$ cat config.mk
export PLATFORM = ihp-sg13g2
export DESIGN_NAME = instr_prefetch_queue
export DESIGN_NICKNAME = d
export VERILOG_FILES = /design/src/rtl/pipeline_pkg.sv /design/src/rtl/instr_fifo.sv /design/src/rtl/instr_prefetch_queue.sv
export SDC_FILE = /design/constraint.sdc
export NUM_CORES = 1
export LEC_CHECK = 0
export BUFFER_PORTS_ARGS = -buffer_cell sg13g2_buf_2
export CAP_MARGIN = 20
export CORE_MARGIN = 20
export CORE_UTILIZATION = 59
export DETAILED_ROUTE_END_ITERATION = 6
export HOLD_SLACK_MARGIN = 0.03
export PLACE_DENSITY = 0.87
export SLEW_MARGIN = 20
export SYNTH_ARGS = -nofsm -noshare
export SYNTH_HDL_FRONTEND = slang
export SYNTH_SLANG_ARGS = --single-unit
$ cat constraint.sdc
create_clock -name clk -period 2.4 [get_ports clk]
set_clock_uncertainty 0.2 [all_clocks]
set_input_delay 0.12 -clock clk [delete_from_list [all_inputs] [get_ports clk]]
set_output_delay 0.12 -clock clk [all_outputs]
set_load 0.05 [all_outputs]
$ cat src/rtl/pipeline_pkg.sv
// -----------------------------------------------------------------------------
// pipeline_pkg
//
// Definitions shared by the fetch-side pipeline blocks:
//   FETCH_XLEN    - PC/address width of the fetch datapath
//   NOP_INSTR     - encoding of ADDI x0,x0,0, driven to fetch when idle
//   fetch_entry_t - one prefetched instruction tagged with its PC
// -----------------------------------------------------------------------------
package pipeline_pkg;

  localparam int FETCH_XLEN = 64;

  localparam logic [31:0] NOP_INSTR = 32'h0000_0013;

  typedef struct packed {
    logic [FETCH_XLEN-1:0] pc;
    logic [31:0]           instr;
  } fetch_entry_t;

endpackage : pipeline_pkg

$ cat src/rtl/instr_fifo.sv
// -----------------------------------------------------------------------------
// instr_fifo
//
// In-order circular buffer of fetch_entry_t used by instr_prefetch_queue.
// Pointers are $clog2(DEPTH) bits and wrap naturally, so DEPTH must be a
// power of two. The owner guarantees it never pushes into a full buffer
// without a simultaneous pop and never pops an empty one.
//
// Ports:
//   clk        in   clock
//   rst_n      in   asynchronous active-low reset
//   flush      in   drop all entries and reset both pointers (wins over push/pop)
//   push       in   write push_entry at the tail
//   push_entry in   entry to write
//   pop        in   remove the head entry
//   count      out  current occupancy, 0..DEPTH
//   head       out  entry at the head; meaningless while count == 0
// -----------------------------------------------------------------------------
module instr_fifo
  import pipeline_pkg::*;
#(
  parameter int DEPTH = 4,
  localparam int PW   = $clog2(DEPTH),
  localparam int CW   = $clog2(DEPTH) + 1
) (
  input  logic         clk,
  input  logic         rst_n,
  input  logic         flush,
  input  logic         push,
  input  fetch_entry_t push_entry,
  input  logic         pop,
  output logic [CW-1:0] count,
  output fetch_entry_t head
);

  localparam logic [PW-1:0] PTR_ONE = PW'(1);
  localparam logic [CW-1:0] CNT_ONE = CW'(1);

  logic [PW-1:0] head_ptr;
  logic [PW-1:0] tail_ptr;
  fetch_entry_t  slots [DEPTH];

  // NOTE: sequential state is updated with non-blocking assignments so every
  // flop samples the pre-edge value of its neighbours, independent of block order.
  always_ff @(posedge clk or negedge rst_n) begin
    if (!rst_n) begin
      head_ptr <= '0;
      tail_ptr <= '0;
      count    <= '0;
    end else if (flush) begin
      head_ptr <= '0;
      tail_ptr <= '0;
      count    <= '0;
    end else begin
      if (push) tail_ptr <= tail_ptr + PTR_ONE;
      if (pop)  head_ptr <= head_ptr + PTR_ONE;
      unique case ({push, pop})
        2'b10:   count <= count + CNT_ONE;
        2'b01:   count <= count - CNT_ONE;
        default: count <= count;  // idle, or push and pop cancel out
      endcase
    end
  end

  // NOTE: the storage array has no reset; an entry is only ever read after it
  // has been written, because occupancy is tracked by the reset counter above.
  always_ff @(posedge clk) begin
    if (push && !flush) slots[tail_ptr] <= push_entry;
  end

  assign head = slots[head_ptr];

endmodule : instr_fifo

$ cat src/rtl/instr_prefetch_queue.sv
// -----------------------------------------------------------------------------
// instr_prefetch_queue
//
// Prefetch buffer between the instruction memory port and fetch. Issues
// sequential word-aligned requests ahead of consumption, queues the returned
// instructions with their PCs and hands them to fetch over a valid/ready
// handshake. A redirect flushes the queue, marks every in-flight response as
// stale and restarts prefetch at the (word-aligned) target.
//
// Request credit: a request is only issued while count + inflight < DEPTH, so
// every response, kept or discarded, always has a queue slot reserved for it.
//
// Build option:
//   PREFETCH_BYPASS_EN  when defined, a response arriving while the queue is
//                       empty and nothing is pending discard is presented to
//                       fetch in the same cycle (and not queued if consumed).
//                       When undefined, every instruction passes through the
//                       queue and the fetch outputs come from registered state.
//
// Parameters:
//   DEPTH     queue entries and maximum in-flight requests (power of two, >= 2)
//   XLEN      PC/address width; must equal pipeline_pkg::FETCH_XLEN
//   RESET_PC  first fetch address after reset
//
// Ports:
//   clk            in   clock
//   rst            in   asynchronous active-low reset
//   mem_req_valid  out  fetch request valid
//   mem_req_ready  in   memory accepts the request
//   mem_req_addr   out  request address, bits [1:0] always zero
//   mem_rsp_valid  in   in-order response valid, never backpressured
//   mem_rsp_data   in   returned instruction
//   redirect       in   single-cycle flush/restart pulse from decode
//   redirect_pc    in   restart target, bits [1:0] ignored
//   InstrValidF    out  head instruction valid
//   InstrReadyF    in   fetch consumes the head
//   InstrF         out  head instruction, NOP when not valid
//   PCF            out  head PC, zero when not valid
// -----------------------------------------------------------------------------
module instr_prefetch_queue
  import pipeline_pkg::*;
#(
  parameter int              DEPTH    = 4,
  parameter int              XLEN     = FETCH_XLEN,
  parameter logic [XLEN-1:0] RESET_PC = '0
) (
  input  logic            clk,
  input  logic            rst,
  output logic            mem_req_valid,
  input  logic            mem_req_ready,
  output logic [XLEN-1:0] mem_req_addr,
  input  logic            mem_rsp_valid,
  input  logic [31:0]     mem_rsp_data,
  input  logic            redirect,
  input  logic [XLEN-1:0] redirect_pc,
  output logic            InstrValidF,
  input  logic            InstrReadyF,
  output logic [31:0]     InstrF,
  output logic [XLEN-1:0] PCF
);

  localparam int              CW         = $clog2(DEPTH) + 1;
  localparam logic [CW:0]     CREDIT_MAX = (CW+1)'(DEPTH);
  localparam logic [CW-1:0]   CNT_ONE    = CW'(1);
  localparam logic [XLEN-1:0] PC_STEP    = XLEN'(4);
  localparam logic [XLEN-1:0] ALIGN_MASK = ~XLEN'(3);

  logic [XLEN-1:0] req_pc;    // next address to request
  logic [XLEN-1:0] rsp_pc;    // PC of the next response that will be kept
  logic [CW-1:0]   count;     // queue occupancy
  logic [CW-1:0]   inflight;  // accepted requests not yet answered
  logic [CW-1:0]   drop;      // in-flight responses still to be discarded

  logic [CW:0]     credit_used;
  logic            req_fire;
  logic            rsp_keep;
  logic            bypass;
  logic            bypass_take;
  logic            push;
  logic            pop;
  fetch_entry_t    push_entry;
  fetch_entry_t    head;

  // ---------------------------------------------------------------------------
  // Request issue
  // ---------------------------------------------------------------------------
  assign credit_used   = {1'b0, count} + {1'b0, inflight};
  // Gated by rst directly so no request is offered while reset is held.
  assign mem_req_valid = rst && !redirect && (credit_used < CREDIT_MAX);
  assign mem_req_addr  = req_pc;
  assign req_fire      = mem_req_valid && mem_req_ready;

  // ---------------------------------------------------------------------------
  // Response acceptance and optional same-cycle bypass
  // ---------------------------------------------------------------------------
  // A response in the redirect cycle belongs to the old stream.
  assign rsp_keep = mem_rsp_valid && (drop == '0) && !redirect;

`ifdef PREFETCH_BYPASS_EN
  assign bypass = rsp_keep && (count == '0);
`else
  assign bypass = 1'b0;
`endif

  assign bypass_take = bypass && InstrReadyF;
  assign push        = rsp_keep && !bypass_take;
  assign pop         = InstrReadyF && !redirect && (count != '0);
  assign push_entry  = '{pc: rsp_pc, instr: mem_rsp_data};

  instr_fifo #(
    .DEPTH (DEPTH)
  ) u_fifo (
    .clk        (clk),
    .rst_n      (rst),
    .flush      (redirect),
    .push       (push),
    .push_entry (push_entry),
    .pop        (pop),
    .count      (count),
    .head       (head)
  );

  // ---------------------------------------------------------------------------
  // Fetch-side outputs
  // ---------------------------------------------------------------------------
  // NOTE: every output gets a default before the conditional updates, so no
  // path through this block leaves a value unassigned and no latch is inferred.
  always_comb begin
    InstrValidF = 1'b0;
    InstrF      = NOP_INSTR;
    PCF         = '0;
    if (!redirect && (count != '0)) begin
      InstrValidF = 1'b1;
      InstrF      = head.instr;
      PCF         = head.pc;
    end else if (bypass) begin
      InstrValidF = 1'b1;
      InstrF      = mem_rsp_data;
      PCF         = rsp_pc;
    end
  end

  // ---------------------------------------------------------------------------
  // Credit, discard and PC tracking
  // ---------------------------------------------------------------------------
  always_ff @(posedge clk or negedge rst) begin
    if (!rst) begin
      req_pc   <= RESET_PC & ALIGN_MASK;
      rsp_pc   <= RESET_PC & ALIGN_MASK;
      inflight <= '0;
      drop     <= '0;
    end else begin
      // req_fire is already low in a redirect cycle.
      inflight <= inflight + CW'(req_fire) - CW'(mem_rsp_valid);

      if (redirect) begin
        req_pc <= redirect_pc & ALIGN_MASK;
        rsp_pc <= redirect_pc & ALIGN_MASK;
        // Every request still in flight now belongs to a dead stream. Pending
        // discards are already part of inflight, so the fresh discard count is
        // inflight less the response consumed this cycle; this keeps
        // back-to-back redirects from counting the same response twice.
        drop   <= inflight - CW'(mem_rsp_valid);
      end else begin
        if (req_fire) req_pc <= req_pc + PC_STEP;
        if (mem_rsp_valid) begin
          if (drop != '0) drop   <= drop - CNT_ONE;
          else            rsp_pc <= rsp_pc + PC_STEP;
        end
      end
    end
  end

endmodule : instr_prefetch_queue

==> flow_summary.rst, run 1 <==
.. list-table::
   :header-rows: 1

   * - Metric
     - Value
   * - Clock tree from TritonCTS
     - done
   * - Filler Cell Count
     - approximately 2800
   * - Routed WL per cell
     - 35.1 um
   * - Total Die Area
     - 102000 um2
   * - Fmax achieved
     - about 440 MHz
   * - Number of setup violations in the final report
     - 0
   * - Cell types occupying the most area after synthesis
     - sg13g2_dfrbpq_1 (55%), sg13g2_mux2_1 (14%), sg13g2_mux4_1 (7.8%)
   * - Row count
     - 73
   * - Mean area per synthesized cell
     - 21.8 um2
   * - Setup total negative slack
     - 0 ns
   * - Reported leakage power
     - 1770 nW
   * - Total number of tap cells
     - 0
   * - Overflow left after global routing
     - 0
   * - Worst slack at placement
     - 0.189 ns
   * - Count of pins over their slew limit
     - 0
   * - Remaining DRCs
     - 0
   * - Via count of the first global-routing pass
     - slightly below 20000
   * - Element type at the critical path start
     - flip-flop
   * - Worst Path Arrival
     - 2.25 ns
   * - First-pass DRT Iterations
     - 4
   * - Count of routing violations after the opening detailed-route iteration
     - 1436
   * - Number of I/O pins
     - around 260
   * - Global routing usage on Metal3
     - 0.177
   * - Non-filler cells in the finished layout
     - 2922
   * - Global-route wire length before repair
     - 151 mm
   * - Yosys warnings
     - 1
   * - ANT nets after route
     - 0
   * - Total power of the final layout
     - between 20 and 30 mW
   * - Starting density of the core
     - 0.598
   * - CTS H-tree lvls
     - 4
   * - Post-Synthesis Cell Area
     - 46000 um2
   * - Post-DP HPWL
     - 72.6 mm
   * - Metal4 track utilization from global routing
     - 0.0109
   * - Failing checks
     - fanout limit
   * - Top FF cell, synth
     - sg13g2_dfrbpq_1
   * - Skew-Pair Late Insertion Delay
     - 0.32 ns
   * - Die outline height
     - 319 um
   * - Global-route Metal2 utilization
     - 0.341
   * - Final Hold Violating Endpoints
     - 0
   * - Synth Instances
     - 2106
   * - Kind of critical path
     - flip-flop to flip-flop
   * - Number of CTS-inserted buffers
     - 82
   * - Ratio of final minimum period to clock period
     - 0.944
   * - Final wirelength
     - 102 mm
   * - Worst Hold Margin
     - 0.0840 ns
   * - Busiest grt layer
     - Metal2
   * - Final min period
     - 2.26 ns
   * - Result of the run
     - finished, violations left
   * - Total of flip-flops plus latches after synthesis
     - 513
   * - TritonCTS Sinks
     - 513
   * - Setup ws final
     - 0.135 ns
   * - Pin count of the biggest net entering global routing
     - 17
   * - Slew Limit Headroom
     - 0.797
   * - Register area share after synthesis
     - 0.546
   * - Top-area cell type share of the netlist area
     - 0.546
   * - Type of destination of the critical path
     - flip-flop
   * - Vias per cell
     - 6.53
   * - Buffer cell driving the clock tree root
     - sg13g2_buf_16
   * - Final weighted congestion in routability-driven placement
     - 0.554
   * - Initial antenna violation count
     - 0
   * - Number of max-cap violations
     - 0
   * - Required time of the critical path
     - ~2.4 ns
   * - Area of the core region
     - 77000 um2
   * - Least-Margin Pin Slew
     - 0.509 ns
   * - Die X-Extent
     - 319 um
   * - Maximum root-to-sink buffer count
     - 3
   * - Max VDD drop
     - 14300 uV
   * - Power Dens Cells
     - 477 nW/um2
   * - Setup repair after global routing missed its margin
     - false
   * - Area delta synth->final
     - 23.1%
   * - Vias
     - 19070
   * - Clock slew at the register clock pins of the worst setup and hold paths
     - 0.03 ns
   * - Placed cell count
     - 2722
   * - Number of I/O port buffers
     - 257
   * - Global routing usage summed across all routing layers
     - 0.128
   * - Highest fanout seen on the critical path
     - 7
   * - Diode count
     - 0
   * - Synth cell types
     - 36
   * - Max-fanout violation count
     - 1
   * - Total number of nets in the final design
     - between 3000 and 4000
   * - Fraction of final layout cells sized beyond drive strength 1
     - 0.140
   * - Cell taking the most area after synthesis
     - sg13g2_dfrbpq_1
   * - Class of the tightest hold or removal check
     - flip-flop to flip-flop
==> layout by cell type (no fill, tap or decap), drive strengths merged, types with 13 or more instances in the layout <==
| cell | count |
|---|---|
| a21oi | 32 |
| a22oi | 13 |
| and2 | 112 |
| and4 | 16 |
| buf | 595 |
| dfrbpq | 513 |
| dlygate4sd3 | 100 |
| inv | 48 |
| mux2 | 354 |
| mux4 | 94 |
| nand2 | 152 |
| nand2b | 18 |
| nand3 | 55 |
| nand4 | 41 |
| nor2 | 50 |
| nor2b | 17 |
| nor3 | 41 |
| nor4 | 29 |
| o21ai | 135 |
| tiehi | 376 |
| xnor2 | 63 |
| xor2 | 15 |
==> flip-flops by register name, summed over array words and instances, names as in the netlist <==
register         cells
drop                 3
u_fifo.tail_ptr      2
rsp_pc              62
mem_req_addr        62
inflight             3
u_fifo.slots       376
u_fifo.head_ptr      2
u_fifo.count         3
==> worst max-delay path, cell delays in order, from the launching register on <==
cell             delay (ns)
sg13g2_dfrbpq_1        0.26
sg13g2_and4_1          0.26
sg13g2_nand4_1         0.27
sg13g2_nor3_2          0.34
sg13g2_nand3_1         0.14
sg13g2_buf_1           0.19
sg13g2_buf_1           0.17
sg13g2_o21ai_1         0.17
sg13g2_nand3_1         0.11
==> cell usage after synthesis, drive strengths merged, types with 10 or more instances <==
| cell | number |
|---|---|
| a21o | 10 |
| a21oi | 32 |
| a22oi | 13 |
| and2 | 112 |
| and3 | 10 |
| and4 | 16 |
| buf | 258 |
| dfrbpq | 513 |
| inv | 47 |
| mux2 | 354 |
| mux4 | 94 |
| nand2 | 152 |
| nand2b | 18 |
| nand3 | 55 |
| nand4 | 41 |
| nor2 | 50 |
| nor2b | 17 |
| nor3 | 41 |
| nor4 | 29 |
| o21ai | 135 |
| xnor2 | 63 |
| xor2 | 15 |
==> worst paths after layout <==
check                      slack [ns]  cells past startpoint                  end                 from
max in group asynchronous        0.47                      7           rsp_pc[55]                  rst
min in group asynchronous        0.20                      2     mem_req_addr[12]                  rst
hold / removal                   0.08                      2  u_fifo.slots[2][36]  u_fifo.slots[2][36]
hold reg to reg                  0.08                      2  u_fifo.slots[2][36]  u_fifo.slots[2][36]
setup reg to reg                 0.14                      8     mem_req_addr[50]     mem_req_addr[14]
setup / recovery                 0.14                      8     mem_req_addr[50]     mem_req_addr[14]
==> kinds of logic (layout without fill, tap and decap cells) <==
group | Yosys count | count (layout) | share of synthesized area
and+or+nand+nor | 563 | 563 | 0.113
other | 2 | 380 | 0.000315
xor gates and xnor gates | 78 | 78 | 0.0246
DFF | 513 | 513 | 0.546
muxes | 448 | 448 | 0.217
buffers and inverters | 305 | 743 | 0.0576
AOI/OAI and AO/OA | 197 | 197 | 0.0410
==> metal layers <==
metal	wire length, um	up-vias	part of all wire
Metal1	-	9117	-
Metal2	56400	9165	0.55
Metal3	40100	785	0.39
Metal4	5890	3	0.057
Metal5	20	-	0.00020
==> area by class of cell <==
cell class              instances  area [um2]  area share
clock buffers                  98        4450      0.0785
inverters                      47         256     0.00452
repair buffers                597        5830       0.103
tie cells                     380        2760      0.0487
multi-input cells            1286       18200       0.322
flip-flops and latches        513       25100       0.444
clock inverters                 1        5.44   0.0000961
==> through the flow <==
step	utilization	cell area [um2]
3_3_place_gp	0.657	50500
4_1_cts	0.736	56600
6_report	0.736	56600
5_1_grt	0.736	56600
3_5_place_dp	0.657	50500
2_1_floorplan	-	48800
==> where the power goes <==
| part | switching [mW] | total [mW] | internal (mW) |
|---|---|---|---|
| Sequential | 0.798 | 14.6 | 13.8 |
| Combinational | 1.74 | 3.78 | 2.03 |
| Clock | 2.76 | 8.68 | 5.92 |
| Total | 5.30 | 27.0 | 21.7 |
==> repair_timing <==
action                                  CTS  global route
endpoints found under the setup margin    0            37
hold endpoints to repair                268             0
setup buffers                             0             1
resized for setup                         0             1
hold buffers                            100             0
Note: power is estimated with default switching activity, not from simulation.
==> run 2: changes to the inputs <==
--- a/config.mk
+++ b/config.mk
@@ -6,7 +6,6 @@
 export NUM_CORES = 1
 export LEC_CHECK = 0
 export BUFFER_PORTS_ARGS = -buffer_cell sg13g2_buf_2
-export CAP_MARGIN = 20
 export CORE_MARGIN = 20
 export CORE_UTILIZATION = 59
 export DETAILED_ROUTE_END_ITERATION = 6
@@ -15,4 +14,5 @@
 export SLEW_MARGIN = 20
 export SYNTH_ARGS = -nofsm -noshare
 export SYNTH_HDL_FRONTEND = slang
+export SYNTH_HIERARCHICAL = 1
 export SYNTH_SLANG_ARGS = --single-unit
==> run 2 against run 1 <==
Compared with the run above: the flow still finishes with violations (fanout limit); setup slack lost 0.022 ns; critical path depth grew 2; combinational power grew 6.6%; total power grew 0.18%; final cell count shrank 1.2%; via count shrank 1.6%; non-clock buffer count shrank 17; clock power is essentially flat; synthesized cell count shrank 7.0%; cell area grew 1.6%; fmax shrank 0.96%; critical path type unchanged.
==> flow_summary.rst, run 2 <==
.. list-table::
   :header-rows: 1

   * - Metric
     - Value
   * - Result of the run
     - finished, violations left (unchanged)
   * - Failing checks
     - fanout limit (unchanged)
   * - Max VDD drop
     - 9120 uV (was 14300 uV)
   * - Top FF cell, synth
     - sg13g2_dfrbpq_1 (unchanged)
   * - Source of the worst hold timing path
     - mem_req_addr[18] (was u_fifo.slots[2][36])
   * - Overflow left after global routing
     - 0 (unchanged)
   * - ANT nets after route
     - 0 (unchanged)
   * - Area fraction in and, or, nand and nor cells after synthesis
     - 0.104 (was 0.113)
   * - Vias
     - 18758 (was 19070)
   * - Register bank with the most flops
     - u_fifo/slots (was u_fifo.slots)
   * - Remaining DRCs
     - 0 (unchanged)
   * - TritonCTS Sinks
     - 521 (was 513)
   * - Total of flip-flops plus latches after synthesis
     - 521 (was 513)
   * - Maximum root-to-sink buffer count
     - 3 (unchanged)
   * - Number of setup violations in the final report
     - 0 (unchanged)
   * - Ranking of synthesized cells by instance count
     - sg13g2_dfrbpq_1 (521), sg13g2_mux2_1 (374), sg13g2_and2_1 (116) (was sg13g2_dfrbpq_1 (513), sg13g2_mux2_1 (354), sg13g2_nand2_1 (152))
   * - Routed WL per cell
     - 35.3 um (was 35.1 um)
   * - CTS H-tree lvls
     - 4 (unchanged)
   * - Compound-Gate Fraction of Synth Area
     - 0.0344 (was 0.0410)
   * - Min-Delay Path Depth
     - 1 (was 2)
   * - Most common cell after layout, fill and taps aside
     - sg13g2_dfrbpq_1 (unchanged)
   * - Fmax achieved
     - 437 MHz (was 442 MHz)
   * - End point of the worst hold path
     - mem_req_addr[18] (was u_fifo.slots[2][36])
   * - Cell taking the most area after synthesis
     - sg13g2_dfrbpq_1 (unchanged)
   * - Skew-Pair Late Insertion Delay
     - 0.33 ns (was 0.32 ns)
   * - Least-Margin Pin Slew
     - 0.481 ns (was 0.509 ns)
   * - Synth cell types
     - 38 (was 36)
   * - Die outline height
     - 322 um (was 319 um)
   * - Highest fanout seen on the critical path
     - 8 (was 7)
   * - Area of the core region
     - 77600 um2 (was 77000 um2)
   * - Path depth of the worst reg2reg path
     - 10 (was 8)
   * - Critical path's largest stage delay
     - 0.38 ns (was 0.34 ns)
   * - Kind of critical path
     - flip-flop to flip-flop (unchanged)
   * - Setup total negative slack
     - 0 ns (unchanged)
   * - Die X-Extent
     - 322 um (was 319 um)
   * - Global-route wire length before repair
     - 152 mm (was 151 mm)
   * - Buffer cell driving the clock tree root
     - sg13g2_buf_16 (unchanged)
   * - Area delta synth->final
     - 23.0% (was 23.1%)
   * - Via count of the first global-routing pass
     - 19252 (was 19230)
   * - Routed wl Metal3
     - 40.8 mm (was 40.1 mm)
   * - Family with the most delay on the worst path
     - buffers and inverters (was simple AND/OR/NAND/NOR gates)
   * - Origin of the critical flop-to-flop path
     - rsp_pc[21] (was mem_req_addr[14])
   * - Filler Cell Count
     - 2774 (was 2810)
   * - First-pass DRT Iterations
     - 5 (was 4)
   * - Worst reg2reg path endpoint
     - rsp_pc[43] (was mem_req_addr[50])
   * - Max-fanout violation count
     - 1 (unchanged)
   * - Cell type of the slowest stage on the worst timing path
     - sg13g2_dlygate4sd3_1 (was sg13g2_nor3_2)
   * - Power Dens Cells
     - 471 nW/um2 (was 477 nW/um2)
   * - Pin count of the biggest net entering global routing
     - 17 (unchanged)
   * - Most frequent cells in the layout
     - sg13g2_dfrbpq_1 (521), sg13g2_tiehi (384), sg13g2_mux2_1 (374) (was sg13g2_dfrbpq_1 (513), sg13g2_tiehi (376), sg13g2_mux2_1 (354))
   * - Number of I/O pins
     - 264 (unchanged)
   * - Clock slew at the register clock pins of the worst setup and hold paths
     - 0.03 ns (about the same)
   * - Number of CTS-inserted buffers
     - 83 (was 82)
   * - Top-area cell type share of the netlist area
     - 0.546 (about the same)
   * - Metal2 wire length
     - 54.7 mm (was 56.4 mm)
   * - Initial antenna violation count
     - 0 (unchanged)
   * - Row count
     - 73 (unchanged)
   * - Yosys warnings
     - 4 (was 1)
   * - Length of routed Metal4 wiring
     - 6.33 mm (was 5.89 mm)
   * - Final weighted congestion in routability-driven placement
     - 0.548 (was 0.554)
   * - Cell types occupying the most area after synthesis
     - sg13g2_dfrbpq_1 (55%), sg13g2_mux2_1 (15%), sg13g2_mux4_1 (7.8%) (was sg13g2_dfrbpq_1 (55%), sg13g2_mux2_1 (14%), sg13g2_mux4_1 (7.8%))
   * - Total number of nets in the final design
     - 2974 (was 3009)
   * - Post-Synthesis Cell Area
     - 46800 um2 (was 46000 um2)
   * - Number of max-cap violations
     - 0 (unchanged)
   * - Ratio of final minimum period to clock period
     - 0.953 (was 0.944)
   * - Class of the tightest hold or removal check
     - flip-flop to flip-flop (unchanged)
   * - Number of buffers and inverters on the critical path
     - 4 (was 2)
   * - Chain of cells forming the critical path
     - nand3_1 > buf_4 > or4_1 > nand2b_2 > buf_2 > buf_1 > nor2_1 > xnor2_1 > o21ai_1 > dlygate4sd3_1 (was and4_1 > nand4_1 > nor3_2 > nand3_1 > buf_1 > buf_1 > o21ai_1 > nand3_1)
   * - Most used standard cell by instance count after synthesis
     - sg13g2_dfrbpq_1 (unchanged)
   * - Element type at the critical path start
     - flip-flop (unchanged)
   * - Global routing usage summed across all routing layers
     - 0.126 (was 0.128)
   * - Slew Limit Headroom
     - 0.808 (was 0.797)
   * - Number of flip-flops under the largest register name
     - 384 (was 376)
   * - Synth Instances
     - 1958 (was 2106)
   * - Final Hold Violating Endpoints
     - 0 (unchanged)
   * - Register area share after synthesis
     - 0.546 (about the same)
   * - Fraction of final layout cells sized beyond drive strength 1
     - 0.165 (was 0.140)
   * - Number of I/O port buffers
     - 259 (was 257)
   * - Post-DP HPWL
     - 72.3 mm (was 72.6 mm)
   * - Final min period
     - 2.29 ns (was 2.26 ns)
   * - Largest family of logic cells by synthesized area
     - multiplexers (unchanged)
   * - Worst Path Arrival
     - 2.30 ns (was 2.25 ns)
   * - Total power of the final layout
     - 27.1 mW (was 27.0 mW)
   * - Total Die Area
     - 103000 um2 (was 102000 um2)
   * - Count of routing violations after the opening detailed-route iteration
     - 1288 (was 1436)
   * - Vias per cell
     - 6.50 (was 6.53)
   * - Mean area per synthesized cell
     - 23.9 um2 (was 21.8 um2)
   * - Total number of tap cells
     - 0 (unchanged)
   * - Multiplexer area fraction after synthesis
     - 0.234 (was 0.217)
   * - Starting density of the core
     - 0.603 (was 0.598)
   * - Setup repair after global routing missed its margin
     - false (unchanged)
   * - XOR/XNOR Fraction of Synth Area
     - 0.0245 (was 0.0246)
   * - Required time of the critical path
     - 2.41 ns (was 2.38 ns)
   * - Diode count
     - 0 (unchanged)
   * - Type of destination of the critical path
     - flip-flop (unchanged)
   * - Count of pins over their slew limit
     - 0 (unchanged)
   * - Reported leakage power
     - 1770 nW (about the same)
   * - Setup slack of the worst register-to-register path
     - 0.11 ns (was 0.14 ns)
   * - Final wirelength
     - 102 mm (about the same)
   * - Clock tree from TritonCTS
     - done (unchanged)
[run 2: cell count changes after synthesis, sizes merged, moves of 5 or more]
cell	before	now
mux2	354	398
a221oi	7	2
nor4	29	17
nand2	152	99
nor3	41	33
inv	47	40
buf	258	143
nand2b	18	23
o21ai	135	113
dfrbpq	513	521
[run 2: where the power goes]
group / internal (mW) / switching [mW]
Clock: 5.92 / 2.75
Combinational: 2.11 / 1.92
Sequential: 13.7 / 0.705
Total: 21.7 / 5.38
[run 2: layout make-up]
class,instances,area (um2),area share
clock buffer,98,4450,0.0773
sequential,521,25500,0.444
timing repair buffer,580,5910,0.103
clock inverter,1,5.44,0.0000946
multi-input combinational,1252,18600,0.323
inverter,40,218,0.00379
tie,394,2860,0.0497
[run 2: metrics by stage]
stage	worst slack, ns	std cells	area, um2	hold WS (ns)	utilization
2_1_floorplan	0.618	2350	49600	0.0170	-
3_3_place_gp	0.374	2680	51300	0.0973	0.661
3_5_place_dp	0.324	2680	51300	0.102	0.661
4_1_cts	0.0362	2883	57500	0.104	0.741
5_1_grt	0.0182	2886	57500	0.121	0.741
6_report	0.113	2886	57500	0.115	0.741
[run 2: per-layer routing]
metal   vias to the layer above  part of all wire  track usage
Metal4                        5             0.062       0.0125
Metal1                     9013                 -            -
Metal2                     8978              0.54        0.330
Metal3                      762              0.40        0.179
Metal5                        -           0.00039            0
[run 2: worst max-delay path by stage]
stage / end / startpoint / depth (start not counted) / slack [ns]
floorplan: mem_req_addr[56] / mem_req_addr[2] / 9 / 0.62
global placement: rsp_pc[58] / rsp_pc[6] / 7 / 0.37
detailed placement: rsp_pc[58] / rsp_pc[6] / 7 / 0.32
CTS: InstrF[29] / redirect / 9 / 0.04
global route: rsp_pc[43] / rsp_pc[21] / 10 / 0.02
finish: rsp_pc[43] / rsp_pc[21] / 10 / 0.11
[run 2: timing repair]
item                                   4_1_cts  5_1_grt
setup endpoints to repair                    0        8
setup buffers                                0        3
hold buffers                               104        0
endpoints found under the hold margin      263        0
resized for setup                            0        3
[run 2: kinds of logic after synthesis]
kind of cell / count (synthesis)
DFF: 521
and+or+nand+nor: 510
muxes: 494
buffers and inverters: 183
AOI/OAI and AO/OA: 169
xor gates and xnor gates: 79
other: 2
==> run 3: changes to the inputs <==
==> constraint.sdc (replaced) <==
create_clock -name clk -period 2.4 [get_ports clk]
set_clock_uncertainty 0.2 [all_clocks]
set_input_delay 0.48 -clock clk [delete_from_list [all_inputs] [get_ports clk]]
set_output_delay 0.48 -clock clk [all_outputs]
set_load 0.05 [all_outputs]
==> run 3 against run 2 <==
Compared with the run above: cell area down 2.6%; first-iteration DRC count down 4.7%; critical path depth down 4; clock-buffer cell count unchanged; critical endpoint is now PCF[13]; die area unchanged; via count down 3.8%; non-clock buffer count down 87; the run still ends with fanout limit unresolved; routed wire length down 4.8%; largest power group unchanged; sequential share of layout area up 1.2 points; largest cell class unchanged; critical path type is now flip-flop to primary output; register-to-register slack better by 0.08 ns; global-route usage down 0.55 points; utilization down 1.9 points.
==> flow_summary.rst, run 3 (synthesis results as in run 2) <==
.. list-table::
   :header-rows: 1

   * - Metric
     - Value
   * - CTS H-tree lvls
     - 4 (unchanged)
   * - Die outline height
     - 322 um (unchanged)
   * - Remaining DRCs
     - 0 (unchanged)
   * - Maximum root-to-sink buffer count
     - 3 (unchanged)
   * - Slew Limit Headroom
     - 0.816 (was 0.808)
   * - Vias
     - 18046 (was 18758)
   * - ANT nets after route
     - 0 (unchanged)
   * - Final wirelength
     - 97.1 mm (was 102 mm)
   * - Area of the core region
     - 77600 um2 (unchanged)
   * - Final min period
     - 2.27 ns (was 2.29 ns)
   * - Max VDD drop
     - 8780 uV (was 9120 uV)
   * - Clock slew at the register clock pins of the worst setup and hold paths
     - 0.02 ns (was 0.03 ns)
   * - Cts repair resizes
     - 0 (unchanged)
   * - Least-Margin Pin Slew
     - 0.462 ns (was 0.481 ns)
   * - Reported leakage power
     - 1800 nW (was 1770 nW)
   * - TritonCTS Sinks
     - 521 (unchanged)
   * - Vias per cell
     - 6.45 (was 6.50)
   * - CTS Hold Buffers Added
     - 0 (was 104)
   * - Fmax achieved
     - 440 MHz (was 437 MHz)
   * - Register bank with the most flops
     - u_fifo/slots (unchanged)
   * - Critical path's largest stage delay
     - 0.32 ns (was 0.38 ns)
   * - Fraction of final layout cells sized beyond drive strength 1
     - 0.169 (was 0.165)
   * - Total Die Area
     - 103000 um2 (unchanged)
   * - Count of pins over their slew limit
     - 0 (unchanged)
   * - Filler Cell Count
     - 3058 (was 2774)
   * - Class of the tightest hold or removal check
     - flip-flop to flip-flop (unchanged)
   * - Total number of nets in the final design
     - 2887 (was 2974)
   * - Non-filler cells in the finished layout
     - 2799 (was 2886)
   * - Failing checks
     - fanout limit (unchanged)
   * - Most frequent cells in the layout
     - sg13g2_dfrbpq_1 (521), sg13g2_tiehi (384), sg13g2_mux2_1 (374) (unchanged)
   * - Global routing usage summed across all routing layers
     - 0.121 (was 0.126)
   * - Die X-Extent
     - 322 um (unchanged)
   * - Final Hold Violating Endpoints
     - 0 (unchanged)
   * - Kind of critical path
     - flip-flop to primary output (was flip-flop to flip-flop)
   * - Highest fanout seen on the critical path
     - 8 (unchanged)
   * - Most frequent cell on the critical path
     - sg13g2_buf_1
   * - DR top layer
     - Metal5 (unchanged)
   * - Number of max-cap violations
     - 0 (unchanged)
   * - Placed cell count
     - 2700 (was 2680)
   * - Row count
     - 73 (unchanged)
   * - Result of the run
     - finished, violations left (unchanged)
   * - Area delta synth->final
     - 19.8% (was 23.0%)
   * - First-pass DRT Iterations
     - 5 (unchanged)
   * - Worst reg2reg path endpoint
     - rsp_pc[41] (was rsp_pc[43])
   * - Routed wl Metal3
     - 39.5 mm (was 40.8 mm)
   * - Clock tree from TritonCTS
     - done (unchanged)
   * - Number of flip-flops under the largest register name
     - 384 (unchanged)
   * - Fin util
     - 0.722 (was 0.741)
   * - Routed WL per cell
     - 34.7 um (was 35.3 um)
   * - Min-Delay Path Depth
     - 1 (unchanged)
   * - Required time of the critical path
     - 1.72 ns (was 2.41 ns)
   * - Origin of the critical flop-to-flop path
     - rsp_pc[6] (was rsp_pc[21])
   * - Length of routed Metal4 wiring
     - 5.07 mm (was 6.33 mm)
   * - Final standard cell area without fillers
     - 56000 um2 (was 57500 um2)
   * - Number of I/O pins
     - 264 (unchanged)
   * - Source of the worst hold timing path
     - u_fifo/slots[0][12] (was mem_req_addr[18])
   * - End point of the worst hold path
     - u_fifo/slots[0][12] (was mem_req_addr[18])
   * - Power Dens Cells
     - 481 nW/um2 (was 471 nW/um2)
   * - Setup slack of the worst register-to-register path
     - 0.19 ns (was 0.11 ns)
   * - Total number of tap cells
     - 0 (unchanged)
   * - Skew-Pair Late Insertion Delay
     - 0.33 ns (about the same)
   * - Number of I/O port buffers
     - 259 (unchanged)
   * - Setup repair after global routing missed its margin
     - false (unchanged)
   * - Diode count
     - 0 (unchanged)
   * - Worst Path Arrival
     - 1.59 ns (was 2.30 ns)
   * - Buffer count from post-CTS setup fixing
     - 0 (unchanged)
   * - Final weighted congestion in routability-driven placement
     - 0.552 (was 0.548)
   * - Buffer cell driving the clock tree root
     - sg13g2_buf_16 (unchanged)
   * - Starting density of the core
     - 0.603 (unchanged)
   * - Global-route wire length before repair
     - 145 mm (was 152 mm)
   * - Max-fanout violation count
     - 1 (unchanged)
   * - Post-DP HPWL
     - 72.0 mm (was 72.3 mm)
   * - Setup total negative slack
     - 0 ns (unchanged)
   * - Cell type of the slowest stage on the worst timing path
     - sg13g2_mux4_1 (was sg13g2_dlygate4sd3_1)
   * - Count of routing violations after the opening detailed-route iteration
     - 1227 (was 1288)
   * - Overflow left after global routing
     - 0 (unchanged)
   * - Chain of cells forming the critical path
     - buf_8 > buf_1 > buf_1 > mux4_1 > and2_1 > buf_2 (was nand3_1 > buf_4 > or4_1 > nand2b_2 > buf_2 > buf_1 > nor2_1 > xnor2_1 > o21ai_1 > dlygate4sd3_1)
   * - Number of CTS-inserted buffers
     - 83 (unchanged)
   * - Pin count of the biggest net entering global routing
     - 17 (unchanged)
   * - Type of destination of the critical path
     - primary output (was flip-flop)
   * - Metal2 wire length
     - 52.4 mm (was 54.7 mm)
   * - Via count of the first global-routing pass
     - 18725 (was 19252)
   * - Element type at the critical path start
     - flip-flop (unchanged)
   * - Ratio of final minimum period to clock period
     - 0.947 (was 0.953)
   * - Placed inst area
     - 51600 um2 (was 51300 um2)
   * - Most common cell after layout, fill and taps aside
     - sg13g2_dfrbpq_1 (unchanged)
   * - Number of setup violations in the final report
     - 0 (unchanged)
   * - Initial antenna violation count
     - 0 (unchanged)
   * - Path depth of the worst reg2reg path
     - 8 (was 10)
run 3: worst max path at each step:
stage / startpoint / endpoint / slack [ns] / cells after the start
finish: u_fifo/head_ptr[0] / PCF[13] / 0.13 / 6
global route: u_fifo/head_ptr[1] / PCF[35] / 0.01 / 5
CTS: u_fifo/head_ptr[0] / PCF[42] / 0.07 / 6
detailed placement: mem_rsp_valid / rsp_pc[41] / 0.14 / 9
global placement: mem_rsp_valid / rsp_pc[41] / 0.15 / 9
floorplan: redirect / mem_req_valid / 0.11 / 4
run 3: power breakdown:
group,internal [mW],switching [mW],total (mW)
sequential,13.7,0.675,14.3
combinational,2.04,1.86,3.90
clock,5.92,2.76,8.68
total,21.6,5.29,26.9
run 3: routing by layer:
metal	vias to the layer above	track usage
Metal4	12	0.00737
Metal5	-	0
Metal2	8530	0.316
Metal3	685	0.176
Metal1	8819	-
run 3: worst max-delay path, delay by kind of cell, from the launching register on:
family,cells,cell delay [ns]
buffers and inverters,4,0.63
flip-flops,1,0.21
multiplexers,1,0.32
AND/OR/NAND/NOR,1,0.10
run 3: final cells by class:
type	count	area [um2]	area share
Timing Repair Buffer	493	4420	0.0789
Tie cell	394	2860	0.0510
Clock buffer	98	4450	0.0793
Inverter	40	218	0.00389
Sequential cell	521	25500	0.456
Multi-Input combinational cell	1252	18600	0.331
Clock inverter	1	5.44	0.0000971
run 3: metrics by stage:
| step | setup WS, ns | total power, mW | hold WS (ns) |
|---|---|---|---|
| floorplan | 0.111 | 17.1 | 0.0834 |
| global placement | 0.151 | 18.1 | 0.0994 |
| detailed placement | 0.141 | 18.2 | 0.109 |
| CTS | 0.0735 | 26.9 | 0.0864 |
| global route | 0.0119 | 27.6 | 0.0997 |
| finish | 0.126 | 26.9 | 0.113 |
